===== src/rtl/mic_frame_buffer_pkg.sv =====
// ---------------------------------------------------------------------------
// mic_frame_pkg
// Shared defaults and types for the microphone frame buffer.
//   DEF_SAMPLE_W / DEF_N_POINTS / DEF_DROP_W : default parameter values
//   sample_t      : one two's-complement microphone sample
//   frame_t       : one N-point frame, element [0] is the oldest sample
//   frame_state_t : presentation state of the buffer (EMPTY / PENDING)
// ---------------------------------------------------------------------------
package mic_frame_pkg;

    localparam int DEF_SAMPLE_W = 32;
    localparam int DEF_N_POINTS = 8;
    localparam int DEF_DROP_W   = 16;

    typedef logic signed [DEF_SAMPLE_W-1:0] sample_t;
    typedef sample_t frame_t [DEF_N_POINTS];

    typedef enum logic [0:0] {
        EMPTY   = 1'b0,
        PENDING = 1'b1
    } frame_state_t;

endpackage


===== src/rtl/mic_frame_buffer_if.sv =====
// ---------------------------------------------------------------------------
// mic_frame_buffer_if
// Sample stream in and frame handshake out of the microphone frame buffer.
//   sample_in / sample_valid : streaming samples, accepted whenever valid
//   frame_out                : presented frame, [0] is the oldest sample
//   frame_valid / frame_ready: frame handshake towards the FFT
// Modports:
//   master : the environment (sample source + frame consumer)
//   slave  : the frame buffer itself
// ---------------------------------------------------------------------------
interface mic_frame_buffer_if
    import mic_frame_pkg::*;
#(
    parameter int SAMPLE_W = DEF_SAMPLE_W,
    parameter int N_POINTS = DEF_N_POINTS
);

    logic [SAMPLE_W-1:0]                sample_in;
    logic                               sample_valid;
    logic [N_POINTS-1:0][SAMPLE_W-1:0]  frame_out;
    logic                               frame_valid;
    logic                               frame_ready;

    modport master (
        output sample_in,
        output sample_valid,
        output frame_ready,
        input  frame_out,
        input  frame_valid
    );

    modport slave (
        input  sample_in,
        input  sample_valid,
        input  frame_ready,
        output frame_out,
        output frame_valid
    );

endinterface


===== src/rtl/mic_frame_buffer_dc_blocker.sv =====
// ---------------------------------------------------------------------------
// mic_dc_blocker
// Single registered IIR stage removing the DC offset from the sample stream.
// Only instantiated when MIC_FRAME_DC_REMOVE_EN is defined.
//   dc  <= dc + ((x - dc) >>> 4)  on each valid input
//   out <= sat(x - dc)            using the dc value before the update
// Ports:
//   adc_clk, reset           : clock, synchronous active-high reset
//   valid_in, sample_in      : raw sample stream
//   valid_out, sample_out    : filtered stream, one cycle later
// ---------------------------------------------------------------------------
module mic_dc_blocker
    import mic_frame_pkg::*;
#(
    parameter int SAMPLE_W = DEF_SAMPLE_W
) (
    input  logic                adc_clk,
    input  logic                reset,
    input  logic                valid_in,
    input  logic [SAMPLE_W-1:0] sample_in,
    output logic                valid_out,
    output logic [SAMPLE_W-1:0] sample_out
);

    localparam int DC_SHIFT = 4;

    logic signed [SAMPLE_W-1:0] dc_r;
    logic signed [SAMPLE_W:0]   diff_s;
    logic                       valid_r;
    logic [SAMPLE_W-1:0]        sample_r;

    // Clamp a one-bit-wider difference back into the sample range.
    function automatic logic [SAMPLE_W-1:0] sat_sample(input logic [SAMPLE_W:0] v);
        logic [SAMPLE_W-1:0] res;
        if (v[SAMPLE_W] != v[SAMPLE_W-1]) begin
            res = v[SAMPLE_W] ? {1'b1, {(SAMPLE_W-1){1'b0}}} : {1'b0, {(SAMPLE_W-1){1'b1}}};
        end else begin
            res = v[SAMPLE_W-1:0];
        end
        return res;
    endfunction

    // Sign-extended difference between the new sample and the running DC estimate.
    always_comb begin
        diff_s = {sample_in[SAMPLE_W-1], sample_in} - {dc_r[SAMPLE_W-1], dc_r};
    end

    // DC estimate and filtered output register.
    always_ff @(posedge adc_clk) begin
        if (reset) begin
            dc_r     <= '0;
            valid_r  <= 1'b0;
            sample_r <= '0;
        end else begin
            valid_r <= valid_in;
            if (valid_in) begin
                // The estimate is an average of in-range samples, so truncation is safe.
                dc_r     <= dc_r + SAMPLE_W'(diff_s >>> DC_SHIFT);
                sample_r <= sat_sample(diff_s);
            end else begin
                dc_r     <= dc_r;
                sample_r <= sample_r;
            end
        end
    end

    assign valid_out  = valid_r;
    assign sample_out = sample_r;

endmodule


===== src/rtl/mic_frame_buffer.sv =====
// ---------------------------------------------------------------------------
// mic_frame_buffer
// Collects streaming microphone samples into N-point frames using two
// ping-pong banks and presents complete frames over a valid/ready handshake.
// Capture never stalls: if the consumer is late, the newly filled write bank
// is discarded (and counted) while the presented frame stays untouched.
// Configuration macro: MIC_FRAME_DC_REMOVE_EN (adds a DC blocker in front of
// the banks, one extra cycle of input latency).
// Ports:
//   adc_clk        : sample clock, all logic on its rising edge
//   reset          : synchronous active-high reset
//   bus (slave)    : sample_in/sample_valid in, frame_out/frame_valid out,
//                    frame_ready in
//   fill_level     : samples already stored in the write bank
//   dropped_frames : saturating count of discarded frames
// ---------------------------------------------------------------------------
module mic_frame_buffer
    import mic_frame_pkg::*;
#(
    parameter int SAMPLE_W = DEF_SAMPLE_W,
    parameter int N_POINTS = DEF_N_POINTS,
    parameter int DROP_W   = DEF_DROP_W
) (
    input  logic                      adc_clk,
    input  logic                      reset,
    mic_frame_buffer_if.slave         bus,
    output logic [$clog2(N_POINTS):0] fill_level,
    output logic [DROP_W-1:0]         dropped_frames
);

    localparam int               IDX_W       = $clog2(N_POINTS);
    localparam logic [IDX_W-1:0] IDX_LAST    = IDX_W'(N_POINTS - 1);
    localparam logic [0:0]       ST_EMPTY    = 1'(EMPTY);
    localparam logic [0:0]       ST_PENDING  = 1'(PENDING);

    logic                store_valid_s;
    logic [SAMPLE_W-1:0] store_data_s;

`ifdef MIC_FRAME_DC_REMOVE_EN
    mic_dc_blocker #(
        .SAMPLE_W (SAMPLE_W)
    ) u_dc_blocker (
        .adc_clk    (adc_clk),
        .reset      (reset),
        .valid_in   (bus.sample_valid),
        .sample_in  (bus.sample_in),
        .valid_out  (store_valid_s),
        .sample_out (store_data_s)
    );
`else
    assign store_valid_s = bus.sample_valid;
    assign store_data_s  = bus.sample_in;
`endif

    logic [SAMPLE_W-1:0] bank_r [2][N_POINTS];
    logic [0:0]          state_r;
    logic                wr_bank_r;
    logic [IDX_W-1:0]    wr_idx_r;
    logic [DROP_W-1:0]   dropped_r;

    logic                complete_s;
    logic                handshake_s;
    logic [0:0]          state_nx_s;
    logic                flip_s;
    logic                drop_s;

    // Next-state decode: completion, handshake, bank flip and overrun.
    always_comb begin
        complete_s  = store_valid_s && (wr_idx_r == IDX_LAST);
        handshake_s = (state_r == ST_PENDING) && bus.frame_ready;
        state_nx_s  = state_r;
        flip_s      = 1'b0;
        drop_s      = 1'b0;
        case (state_r)
            ST_EMPTY: begin
                if (complete_s) begin
                    state_nx_s = ST_PENDING;
                    flip_s     = 1'b1;
                end else begin
                    state_nx_s = ST_EMPTY;
                end
            end
            ST_PENDING: begin
                if (complete_s && handshake_s) begin
                    // Old frame leaves and the new one is presented next cycle.
                    state_nx_s = ST_PENDING;
                    flip_s     = 1'b1;
                end else if (complete_s) begin
                    // Overrun: keep the presented frame, refill the write bank.
                    state_nx_s = ST_PENDING;
                    drop_s     = 1'b1;
                end else if (handshake_s) begin
                    state_nx_s = ST_EMPTY;
                end else begin
                    state_nx_s = ST_PENDING;
                end
            end
            default: begin
                state_nx_s = ST_EMPTY;
            end
        endcase
    end

    // State, bank pointer, write index, bank storage and drop counter.
    always_ff @(posedge adc_clk) begin
        if (reset) begin
            state_r   <= ST_EMPTY;
            wr_bank_r <= 1'b0;
            wr_idx_r  <= '0;
            dropped_r <= '0;
            for (int b = 0; b < 2; b++) begin
                for (int i = 0; i < N_POINTS; i++) begin
                    bank_r[b][i] <= '0;
                end
            end
        end else begin
            state_r <= state_nx_s;
            if (flip_s) begin
                wr_bank_r <= ~wr_bank_r;
            end else begin
                wr_bank_r <= wr_bank_r;
            end
            if (store_valid_s) begin
                bank_r[wr_bank_r][wr_idx_r] <= store_data_s;
                wr_idx_r <= complete_s ? '0 : (wr_idx_r + IDX_W'(1));
            end else begin
                wr_idx_r <= wr_idx_r;
            end
            if (drop_s && (dropped_r != {DROP_W{1'b1}})) begin
                dropped_r <= dropped_r + DROP_W'(1);
            end else begin
                dropped_r <= dropped_r;
            end
        end
    end

    // The presented frame is always the bank not being written.
    always_comb begin
        for (int i = 0; i < N_POINTS; i++) begin
            bus.frame_out[i] = bank_r[~wr_bank_r][i];
        end
    end

    assign bus.frame_valid = (state_r == ST_PENDING);
    assign fill_level      = {1'b0, wr_idx_r};
    assign dropped_frames  = dropped_r;

endmodule

===== src/flat_wrapper.sv =====
// flat-port wrapper written by rule: the top's interface ports become plain ports
module mic_frame_buffer_flat import mic_frame_pkg::*;
#(
    parameter int SAMPLE_W = DEF_SAMPLE_W,
    parameter int N_POINTS = DEF_N_POINTS,
    parameter int DROP_W   = DEF_DROP_W
)
  (adc_clk, reset, fill_level, dropped_frames, bus_sample_in, bus_sample_valid, bus_frame_ready, bus_frame_out, bus_frame_valid);
  mic_frame_buffer_if #(.SAMPLE_W(SAMPLE_W), .N_POINTS(N_POINTS)) bus_i ();
  input  logic adc_clk;
  input  logic reset;
  output logic [$clog2(N_POINTS):0] fill_level;
  output logic [DROP_W-1:0] dropped_frames;
  input wire logic [$bits(bus_i.sample_in)-1:0] bus_sample_in;
  input wire logic [$bits(bus_i.sample_valid)-1:0] bus_sample_valid;
  input wire logic [$bits(bus_i.frame_ready)-1:0] bus_frame_ready;
  output wire logic [$bits(bus_i.frame_out)-1:0] bus_frame_out;
  output wire logic [$bits(bus_i.frame_valid)-1:0] bus_frame_valid;
  assign bus_i.sample_in = bus_sample_in;
  assign bus_i.sample_valid = bus_sample_valid;
  assign bus_i.frame_ready = bus_frame_ready;
  assign bus_frame_out = bus_i.frame_out;
  assign bus_frame_valid = bus_i.frame_valid;
  mic_frame_buffer #(.SAMPLE_W(SAMPLE_W), .N_POINTS(N_POINTS), .DROP_W(DROP_W)) u_core (.adc_clk(adc_clk), .reset(reset), .bus(bus_i), .fill_level(fill_level), .dropped_frames(dropped_frames));
endmodule

===== config.mk =====
export PLATFORM = asap7
export DESIGN_NAME = mic_frame_buffer_flat
export DESIGN_NICKNAME = d
export VERILOG_FILES = /design/src/rtl/mic_frame_buffer_pkg.sv /design/src/rtl/mic_frame_buffer_if.sv /design/src/rtl/mic_frame_buffer_dc_blocker.sv /design/src/rtl/mic_frame_buffer.sv /design/src/flat_wrapper.sv
export SDC_FILE = /design/constraint.sdc
export NUM_CORES = 1
export LEC_CHECK = 0
export ABC_AREA = 1
export BUFFER_PORTS_ARGS = -buffer_cell BUFx2_ASAP7_75t_R
export CORE_AREA = 1.2 1.2 37.2 28.4
export CORNER = WC
export CTS_BUF_LIST = BUFx4_ASAP7_75t_R
export CTS_CLUSTER_SIZE = 16
export DETAILED_ROUTE_END_ITERATION = 8
export DIE_AREA = 0 0 38.4 29.6
export HOLD_SLACK_MARGIN = 5.0
export PLACE_DENSITY_LB_ADDON = 0.15
export SETUP_SLACK_MARGIN = 10.0
export SKIP_CTS_REPAIR_TIMING = 1
export SYNTH_ARGS = -nofsm -noshare
export SYNTH_HDL_FRONTEND = slang
export SYNTH_SLANG_ARGS = --single-unit

===== constraint.sdc =====
# times in ps, capacitances in fF
create_clock -name adc_clk -period 1260 [get_ports adc_clk]
set_input_delay 63 -clock adc_clk [delete_from_list [all_inputs] [get_ports adc_clk]]
set_output_delay 63 -clock adc_clk [all_outputs]
set_load 0.5 [all_outputs]

==> results of run 1 <==
==> layout make-up <==
class | count | area share, %
Clock inverter | 18 | 0.278
Clock buffer | 131 | 3.54
Multi-Input combinational cell | 1535 | 42.1
Tie cell | 1 | 0.0116
Inverter | 222 | 2.61
Tap cell | 251 | 1.94
Sequential cell | 533 | 41.2
Timing Repair Buffer | 424 | 8.34
==> registers in the layout (all words and copies together), names as in the netlist <==
register and flops:
u_core.wr_bank_r 1, u_core.bus.frame_valid 1, u_core.wr_idx_r 3, u_core.bank_r 512, u_core.dropped_frames 16
==> power groups by stage <==
stage	clock [mW]	sequential (mW)	combinational, mW
6_report	0.289	0.424	0.0955
5_1_grt	0.309	0.424	0.101
4_1_cts	0.293	0.424	0.0940
3_5_place_dp	0	0.438	0.0936
3_3_place_gp	0	0.438	0.0932
2_1_floorplan	0	0.436	0.0671
==> worst max-delay path: stages (launching register included) <==
cell	delay (ps)
DFFHQNx3	145
BUFx5	111
BUFx5	154
BUFx3	141
AND2x2	66
AOI21x1	16
BUFx2	40
==> metal layers <==
| metal | up-vias | track usage (%) | wire length (um) | part of all wire, % |
|---|---|---|---|---|
| M7 | - | 0 | 0 | 0 |
| M1 | 8799 | - | - | - |
| M4 | 340 | 2.52 | 667 | 7.4 |
| M5 | 0 | 2.19 | 300 | 3.3 |
| M3 | 1252 | 15.7 | 3710 | 41 |
| M2 | 13238 | 25.1 | 4310 | 48 |
| M6 | 0 | 0 | 0 | 0 |
==> synthesized netlist by cell type, types with 2 or more instances <==
cell type	number	area share, %
NAND2x1	223	5.8
NAND2x2	6	0.26
AND3x1	7	0.18
NOR2x1	298	7.7
OA21x2	9	0.27
OR2x2	2	0.052
DFFHQNx1	533	46
BUFx2	158	3.4
NAND3x1	4	0.19
BUFx3	17	0.44
INVx1	219	2.8
OAI22x1	192	8.3
AND2x2	139	3.6
AO21x1	236	6.1
BUFx4f	5	0.17
AOI21x1	148	5.1
OAI21x1	266	9.2
==> worst max-delay path by stage <==
stage                                              from  cells after the start  slack [ps]                                 end
final                     u_core.wr_bank_r$_SDFFE_PP0P_                      6         296                  bus_frame_out[220]
after global routing      u_core.wr_bank_r$_SDFFE_PP0P_                      6         243                  bus_frame_out[117]
after CTS                 u_core.wr_bank_r$_SDFFE_PP0P_                      6         299                  bus_frame_out[220]
after detailed placement  u_core.wr_bank_r$_SDFFE_PP0P_                      6         459  u_core.bank_r[0][55]$_SDFFCE_PN0P_
after global placement    u_core.wr_bank_r$_SDFFE_PP0P_                      6         479  u_core.bank_r[0][51]$_SDFFCE_PN0P_
after floorplan                                   reset                     10         829     u_core.bank_r[1][163]$_DFFE_PP_
==> kinds of logic (layout without fill, tap and decap cells) <==
group                     count (synthesis)  count (layout)  synth area share, %
other                                     1               1               0.0130
buffers and inverters                   402             795                 6.93
and+or+nand+nor                         683             683                 17.9
AOI/OAI and AO/OA                       851             851                 29.0
DFF                                     533             533                 46.1
xor gates and xnor gates                  1               1               0.0475
==> through the flow <==
step / total power [mW] / util [%] / hold slack, ps / instance area, sq um
3_5_place_dp: 0.531 / 36.9 / 75.1 / 357
4_1_cts: 0.811 / 38.4 / -56.0 / 372
2_1_floorplan: 0.504 / - / 72.4 / 337
5_1_grt: 0.834 / 38.9 / 5.87 / 377
6_report: 0.808 / 38.9 / 22.4 / 377
3_3_place_gp: 0.531 / 36.9 / 74.7 / 357
==> summary.txt, run 1 <==
global-route wire length before repair = 12900 um
fin crit period = 964 ps
Psw = 0.205 mW
Net Sw Frac = 25.3%
Site Rows = 100
Cell Count, Final, Fillers Out = 3115
critical path startpoint category = flip-flop
CTS max path bufs = 3
H-tree depth = 3
Post-synth ARST share = 0%
Starting Density = 34.8%
most common flop cell mapped by yosys = DFFHQNx1
Mapped Area = 337 sq um
GPL Wtd Cong = 0.561
Layout fillers = 4769
WP data arrival = 901 ps
pwr dens = 2140 nW/um^2
DRT Pass-1 Iters = 5
DIE HEIGHT = 29.6 um
Setup TNS Final = 0 ps
Routed Antenna Nets = 0
largest net degree at the start of global routing = 97
R2R setup slack = 440 ps
Final Cycle Share = 76.5%
Hold EP = u_core.bank_r[0][175]$_SDFFCE_PN0P_
worst slew pin tran = 306 ps
Syn Inst Count = 2471
PnR worst setup slack = 296 ps
Yosys reg bits = 533
worst r2r src = u_core.wr_bank_r$_SDFFE_PP0P_
R2R depth = 6
core area = 970 sq um
HP Start = bus_sample_in[15]
Layout area overhead = 11.8%
final wirelength = 8990 um
vias in the first global route = 20679
clk sinks = 533
ratio of cells with drive above 1 in the final layout = 25.8%
register area share after synthesis = 46.1%
Final #Nets = 2847
GR Util All Layers = 9.23%
# IOs = 313
Setup crit end kind = output port
Setup Crit Path Kind = reg -> out
full die area = 1140 sq um
Syn Nets = 2507
multi-input logic area = 159 sq um
# placed instances = 2893
grt ovf = 0
Reg power frac = 52.4%
Reg clk slew, reported paths = 27 ps
logic gate share of total power = 11.8%
die width = 38.4 um
Root Buffer = BUFx4
post-place setup slack = 459 ps
Hold Path Class = in -> reg
Max-Cap Viols = 0
Final Max Tran Viols = 0
reg2reg end = u_core.bank_r[0][57]$_SDFFCE_PN0P_
hold path cells = 4
status = completed
# DRC = 0
DR vias/cell = 7.59
commonest non-fill, non-tap cells in the layout = DFFHQNx1 (532), BUFx2 (404), NOR2x1 (298)
CP required = 1197 ps
RSZ-0062 raised after global routing = no
PortBufs = 311
Setup Skew = 12.6 ps
TritonCTS clock tree = built
Post-DP HPWL = 6450 um
commonest non-fill, non-tap cell in the layout = DFFHQNx1
Leakage = 4870 nW
Register Area = 155 sq um
Syn Area/Cell = 0.137 sq um
vias post-DR = 23629
count of cell types in the netlist = 26
Clk Latency, worst-skew pair = 162 ps
violation count after the first detailed-route iteration = 360
CP Max Fanout = 76
max_slew headroom = 4.38%
WL/cell = 2.89 um
Num CTS Buffers = 94
diode count = 0
Synth Warn # = 1
fmax = 1040 MHz
Clock power frac = 35.8%
Internal Power = 0.598 mW
Max VDD drop = 642 uV
setup violators final = 0
final-report hold violation count = 0
Note: power is estimated with default switching activity, not from simulation.
==> run 2, diff against run 1 <==
==> constraint.sdc (replaced) <==
# times in ps, capacitances in fF
create_clock -name adc_clk -period 1010 [get_ports adc_clk]
set_input_delay 50.5 -clock adc_clk [delete_from_list [all_inputs] [get_ports adc_clk]]
set_output_delay 50.5 -clock adc_clk [all_outputs]
set_load 0.5 [all_outputs]
==> summary.txt, run 2 (synthesized netlist as in run 1, its figures left out) <==
status = completed (unchanged)
pwr dens = 2700 nW/um^2 (was 2140 nW/um^2)
Setup TNS Final = 0 ps (unchanged)
Psw = 0.262 mW (was 0.205 mW)
CTS max path bufs = 3 (unchanged)
TritonCTS clock tree = built (unchanged)
global-route wire length before repair = 13100 um (was 12900 um)
violation count after the first detailed-route iteration = 356 (was 360)
CP Max Fanout = 53 (was 76)
largest net degree at the start of global routing = 112 (was 97)
# IOs = 313 (unchanged)
commonest non-fill, non-tap cell in the layout = DFFHQNx1 (unchanged)
commonest non-fill, non-tap cells in the layout = DFFHQNx1 (532), BUFx2 (426), NOR2x1 (298) (was DFFHQNx1 (532), BUFx2 (404), NOR2x1 (298))
Setup Skew = 14.0 ps (was 12.6 ps)
Site Rows = 100 (unchanged)
Setup crit end kind = output port (unchanged)
Root Buffer = BUFx4 (unchanged)
RSZ-0062 raised after global routing = no (unchanged)
worst slew pin tran = 297 ps (was 306 ps)
Final #Nets = 2877 (was 2847)
DIE HEIGHT = 29.6 um (unchanged)
Reg power frac = 51.4% (was 52.4%)
WL/cell = 2.93 um (was 2.89 um)
worst-path cell chain = INVx4, BUFx5, BUFx5, AOI21x1, BUFx2 (was BUFx5, BUFx5, BUFx3, AND2x2, AOI21x1, BUFx2)
setup violators final = 0 (unchanged)
Hold Path Class = in -> reg (unchanged)
critical path startpoint category = flip-flop (unchanged)
Setup Crit Path Kind = reg -> out (unchanged)
vias post-DR = 23493 (was 23629)
Reg clk slew, reported paths = 29 ps (was 27 ps)
Clk Latency, worst-skew pair = 163 ps (was 162 ps)
Net Sw Frac = 25.5% (was 25.3%)
GR Util All Layers = 9.39% (was 9.23%)
Largest register FFs = 512 (unchanged)
CP required = 960 ps (was 1197 ps)
Post-DP HPWL = 6550 um (was 6450 um)
M3 routed WL = 3840 um (was 3710 um)
DRT Pass-1 Iters = 4 (was 5)
Starting Density = 34.8% (unchanged)
R2R depth = 6 (unchanged)
ratio of cells with drive above 1 in the final layout = 26.9% (was 25.8%)
Slowest cell on crit path = DFFHQNx3 (was BUFx5)
core area = 970 sq um (unchanged)
final-report hold violation count = 0 (unchanged)
crit-path max cell delay = 173 ps (was 154 ps)
final core utilization = 39.3% (was 38.9%)
Routed M4 length = 776 um (was 667 um)
# DRC = 0 (unchanged)
die width = 38.4 um (unchanged)
# placed instances = 2893 (unchanged)
Most Frequent Cell on Critical Path = BUFx5 (unchanged)
Final Cycle Share = 87.6%
logic gate share of total power = 11.8% (about the same)
Num CTS Buffers = 95 (was 94)
Routed Antenna Nets = 0 (unchanged)
grt ovf = 0 (unchanged)
DR vias/cell = 7.44 (was 7.59)
max_slew headroom = 7.05% (was 4.38%)
full die area = 1140 sq um (unchanged)
Largest Register = u_core.bank_r (unchanged)
PortBufs = 311 (unchanged)
Clock power frac = 36.8% (was 35.8%)
Leakage = 4930 nW (was 4870 nW)
diode count = 0 (unchanged)
hold path cells = 6 (was 4)
fmax = 1130 MHz
Final Max Tran Viols = 0 (unchanged)
Max VDD drop = 904 uV (was 642 uV)
Max-Cap Viols = 0 (unchanged)
fin crit period = 884 ps
WP data arrival = 834 ps (was 901 ps)
final wirelength = 9250 um (was 8990 um)
Layout area overhead = 12.9% (was 11.8%)
H-tree depth = 3 (unchanged)
Cell Count, Final, Fillers Out = 3157 (was 3115)
Layout fillers = 4726 (was 4769)
M2 WL = 4330 um (was 4310 um)
GPL Wtd Cong = 0.568 (was 0.561)
Internal Power = 0.760 mW (was 0.598 mW)
vias in the first global route = 20970 (was 20679)
clk sinks = 533 (unchanged)
-- run 2: cell count changes in the layout (fill, tap and decap cells not counted), moves of 2 or more --
cell    previous run  this run
BUFx2            404       426
BUFx4            131       139
BUFx6f             1         7
BUFx5              7         9
INVx2             19        21
INVx3              1         3
-- run 2: metrics by stage --
stage,hold slack [ps],cell area [sq um],setup slack [ps],total power [mW]
3_3_place_gp,74.5,358,310,0.662
5_1_grt,6.49,381,85.5,1.06
2_1_floorplan,72.4,337,583,0.627
4_1_cts,-71.3,374,150,1.03
6_report,23.3,381,126,1.03
3_5_place_dp,75.2,358,302,0.662
-- run 2: cell type report --
type                            instances  area [sq um]  area share [%]
Clock inverter                         23          1.40           0.367
Multi-Input combinational cell       1535           159            41.6
Clock buffer                          139          14.2            3.72
Tap cell                              251          7.32            1.92
Timing Repair Buffer                  453          34.1            8.95
Tie cell                                1        0.0437          0.0115
Inverter                              222          9.84            2.58
Sequential cell                       533           155            40.8
-- run 2: metal layers --
layer  track usage [%]  up-vias  share of wire (%)
M1                   -     8871                  -
M2                25.0    13046                 47
M3                16.2     1265                 42
M4                2.90      311                8.4
M5                2.13        0                3.2
M6                   0        0                  0
M7                   0        -                  0
-- run 2: critical path: cells and delay by family, from the launching register on --
family | cells | cell delay [ps]
buffers and inverters | 4 | 342
flip-flops | 1 | 173
AO/OA/AOI/OAI | 1 | 50
-- run 2: path summary, 6_finish.rpt --
check,startpoint,to,slack [ps]
hold / removal,bus_sample_in[8],u_core.bank_r[0][40]$_SDFFCE_PN0P_,23
setup / recovery,u_core.wr_bank_r$_SDFFE_PP0P_,bus_frame_out[209],126
hold reg to reg,u_core.bank_r[1][100]$_DFFE_PP_,u_core.bank_r[1][100]$_DFFE_PP_,75
setup reg to reg,u_core.wr_bank_r$_SDFFE_PP0P_,u_core.bank_r[0][23]$_SDFFCE_PN0P_,294
-- run 2: power groups by stage --
stage	registers (mW)	clock network, mW	logic, mW
after global placement	0.545	0	0.116
final	0.528	0.378	0.121
after global routing	0.528	0.404	0.128
after detailed placement	0.546	0	0.117
after CTS	0.528	0.384	0.117
after floorplan	0.544	0	0.0831
==> run 3, diff against run 2 <==
--- a/config.mk
+++ b/config.mk
@@ -7,6 +7,8 @@
 export LEC_CHECK = 0
 export ABC_AREA = 1
 export BUFFER_PORTS_ARGS = -buffer_cell BUFx2_ASAP7_75t_R
+export CELL_PAD_IN_SITES_DETAIL_PLACEMENT = 0
+export CELL_PAD_IN_SITES_GLOBAL_PLACEMENT = 1
 export CORE_AREA = 1.2 1.2 37.2 28.4
 export CORNER = WC
 export CTS_BUF_LIST = BUFx4_ASAP7_75t_R
==> summary.txt, run 3 (synthesized netlist as in run 1, its figures left out) <==
vias in the first global route = 21101 (was 20970)
Site Rows = 100 (unchanged)
setup violators final = 0 (unchanged)
Final Cycle Share = 91.0% (was 87.6%)
fin crit period = 919 ps (was 884 ps)
final-report hold violation count = 0 (unchanged)
grt ovf = 0 (unchanged)
CP Max Fanout = 54 (was 53)
Num CTS Buffers = 94 (was 95)
Final Max Tran Viols = 0 (unchanged)
Layout area overhead = 12.6% (was 12.9%)
Max-Cap Viols = 0 (unchanged)
Largest Register = u_core.bank_r (unchanged)
diode count = 0 (unchanged)
CP top delay family = buffers and inverters (unchanged)
pwr dens = 2670 nW/um^2 (was 2700 nW/um^2)
full die area = 1140 sq um (unchanged)
Max VDD drop = 798 uV (was 904 uV)
# IOs = 313 (unchanged)
Root Buffer = BUFx4 (unchanged)
M2 WL = 4350 um (was 4330 um)
Starting Density = 34.8% (unchanged)
TritonCTS clock tree = built (unchanged)
GPL Wtd Cong = 0.554 (was 0.568)
Final #Nets = 2881 (was 2877)
violation count after the first detailed-route iteration = 323 (was 356)
crit-path max cell delay = 161 ps (was 173 ps)
final wirelength = 9400 um (was 9250 um)
M3 routed WL = 4050 um (was 3840 um)
Routed M4 length = 639 um (was 776 um)
CP required = 960 ps (about the same)
H-tree depth = 3 (unchanged)
vias post-DR = 23645 (was 23493)
Overall Power = 1.01 mW (was 1.03 mW)
WL/cell = 2.98 um (was 2.93 um)
CTS max path bufs = 3 (unchanged)
worst slew pin tran = 288 ps (was 297 ps)
Setup crit end kind = output port (unchanged)
global-route wire length before repair = 13300 um (was 13100 um)
clk sinks = 533 (unchanged)
Post-DP HPWL = 6520 um (was 6550 um)
Slowest cell on crit path = DFFHQNx3 (unchanged)
Leakage = 4910 nW (was 4930 nW)
fmax = 1090 MHz (was 1130 MHz)
Most Frequent Cell on Critical Path = BUFx5 (unchanged)
# DRC = 0 (unchanged)
GR Util All Layers = 9.57% (was 9.39%)
DR vias/cell = 7.51 (was 7.44)
WP data arrival = 868 ps (was 834 ps)
buffers plus inverters on the worst setup path = 4 (unchanged)
worst-path cell chain = INVx4, BUFx5, BUFx5, AOI21x1, BUFx2 (unchanged)
status = completed (unchanged)
largest net degree at the start of global routing = 91 (was 112)
Largest register FFs = 512 (unchanged)
PortBufs = 311 (unchanged)
RSZ-0062 raised after global routing = no (unchanged)
DRT Pass-1 Iters = 4 (unchanged)
PnR worst setup slack = 91.3 ps (was 126 ps)
Reg clk slew, reported paths = 27 ps (was 29 ps)
Clk Latency, worst-skew pair = 162 ps (was 163 ps)
die width = 38.4 um (unchanged)
post-place setup slack = 239 ps (was 302 ps)
core area = 970 sq um (unchanged)
max_slew headroom = 10.1% (was 7.05%)
commonest non-fill, non-tap cell in the layout = DFFHQNx1 (unchanged)
Hold Path Class = in -> reg (unchanged)
Setup Skew = 13.2 ps (was 14.0 ps)
ratio of cells with drive above 1 in the final layout = 26.7% (was 26.9%)
Routed Antenna Nets = 0 (unchanged)
commonest non-fill, non-tap cells in the layout = DFFHQNx1 (532), BUFx2 (433), NOR2x1 (298) (was DFFHQNx1 (532), BUFx2 (426), NOR2x1 (298))
Setup Crit Path Kind = reg -> out (unchanged)
Setup TNS Final = 0 ps (unchanged)
DIE HEIGHT = 29.6 um (unchanged)
critical path startpoint category = flip-flop (unchanged)
final core utilization = 39.2% (was 39.3%)
-- run 3: changes by cell type in the layout (fill, tap and decap cells not counted), sizes merged --
cell,before,now
INV,245,239
BUF,592,591
-- run 3: cell type report --
type | instances | area (sq um)
Tap cell | 251 | 7.32
Clock buffer | 133 | 13.6
Inverter | 222 | 9.84
Tie cell | 1 | 0.0437
Clock inverter | 17 | 0.991
Sequential cell | 533 | 155
Fill cell | 4768 | 590
Timing Repair Buffer | 458 | 34.2
Multi-Input combinational cell | 1535 | 159
-- run 3: worst paths after layout --
kind	from	to	slack [ps]	depth (start not counted)
max	u_core.wr_bank_r$_SDFFE_PP0P_	bus_frame_out[94]	91	5
min	bus_sample_in[14]	u_core.bank_r[0][174]$_SDFFCE_PN0P_	23	5
max reg2reg	u_core.wr_bank_r$_SDFFE_PP0P_	u_core.bank_r[0][154]$_SDFFCE_PN0P_	220	6
min reg2reg	u_core.bank_r[1][97]$_DFFE_PP_	u_core.bank_r[1][97]$_DFFE_PP_	75	1
-- run 3: per-stage QoR --
stage	hold slack, ps	std cells	cell area [sq um]
floorplan	72.4	2471	337
global placement	74.7	2892	358
detailed placement	75.3	2892	358
CTS	-70.9	3042	372
global route	5.47	3150	380
finish	23.1	3150	380
-- run 3: power breakdown --
| group | total (mW) | switching [mW] | internal [mW] |
|---|---|---|---|
| Sequential | 0.528 | 0.00885 | 0.518 |
| Clock | 0.364 | 0.178 | 0.186 |
| Combinational | 0.121 | 0.0707 | 0.0474 |
| Total | 1.01 | 0.258 | 0.751 |
-- run 3: routing by layer --
layer | vias up | track usage, % | part of all wire, %
M1 | 8868 | - | -
M2 | 13248 | 24.9 | 46
M3 | 1165 | 17.2 | 43
M4 | 362 | 2.63 | 6.8
M5 | 2 | 2.36 | 3.8
M6 | 0 | 0 | 0
M7 | - | 0 | 0
-- run 3: worst reg2reg max path: stages, from the launching register on --
cell	delay [ps]
DFFHQNx3	161
INVx4	106
NOR2x2	146
NAND2x2	121
NAND2x1	77
BUFx3	96
OAI22x1	50
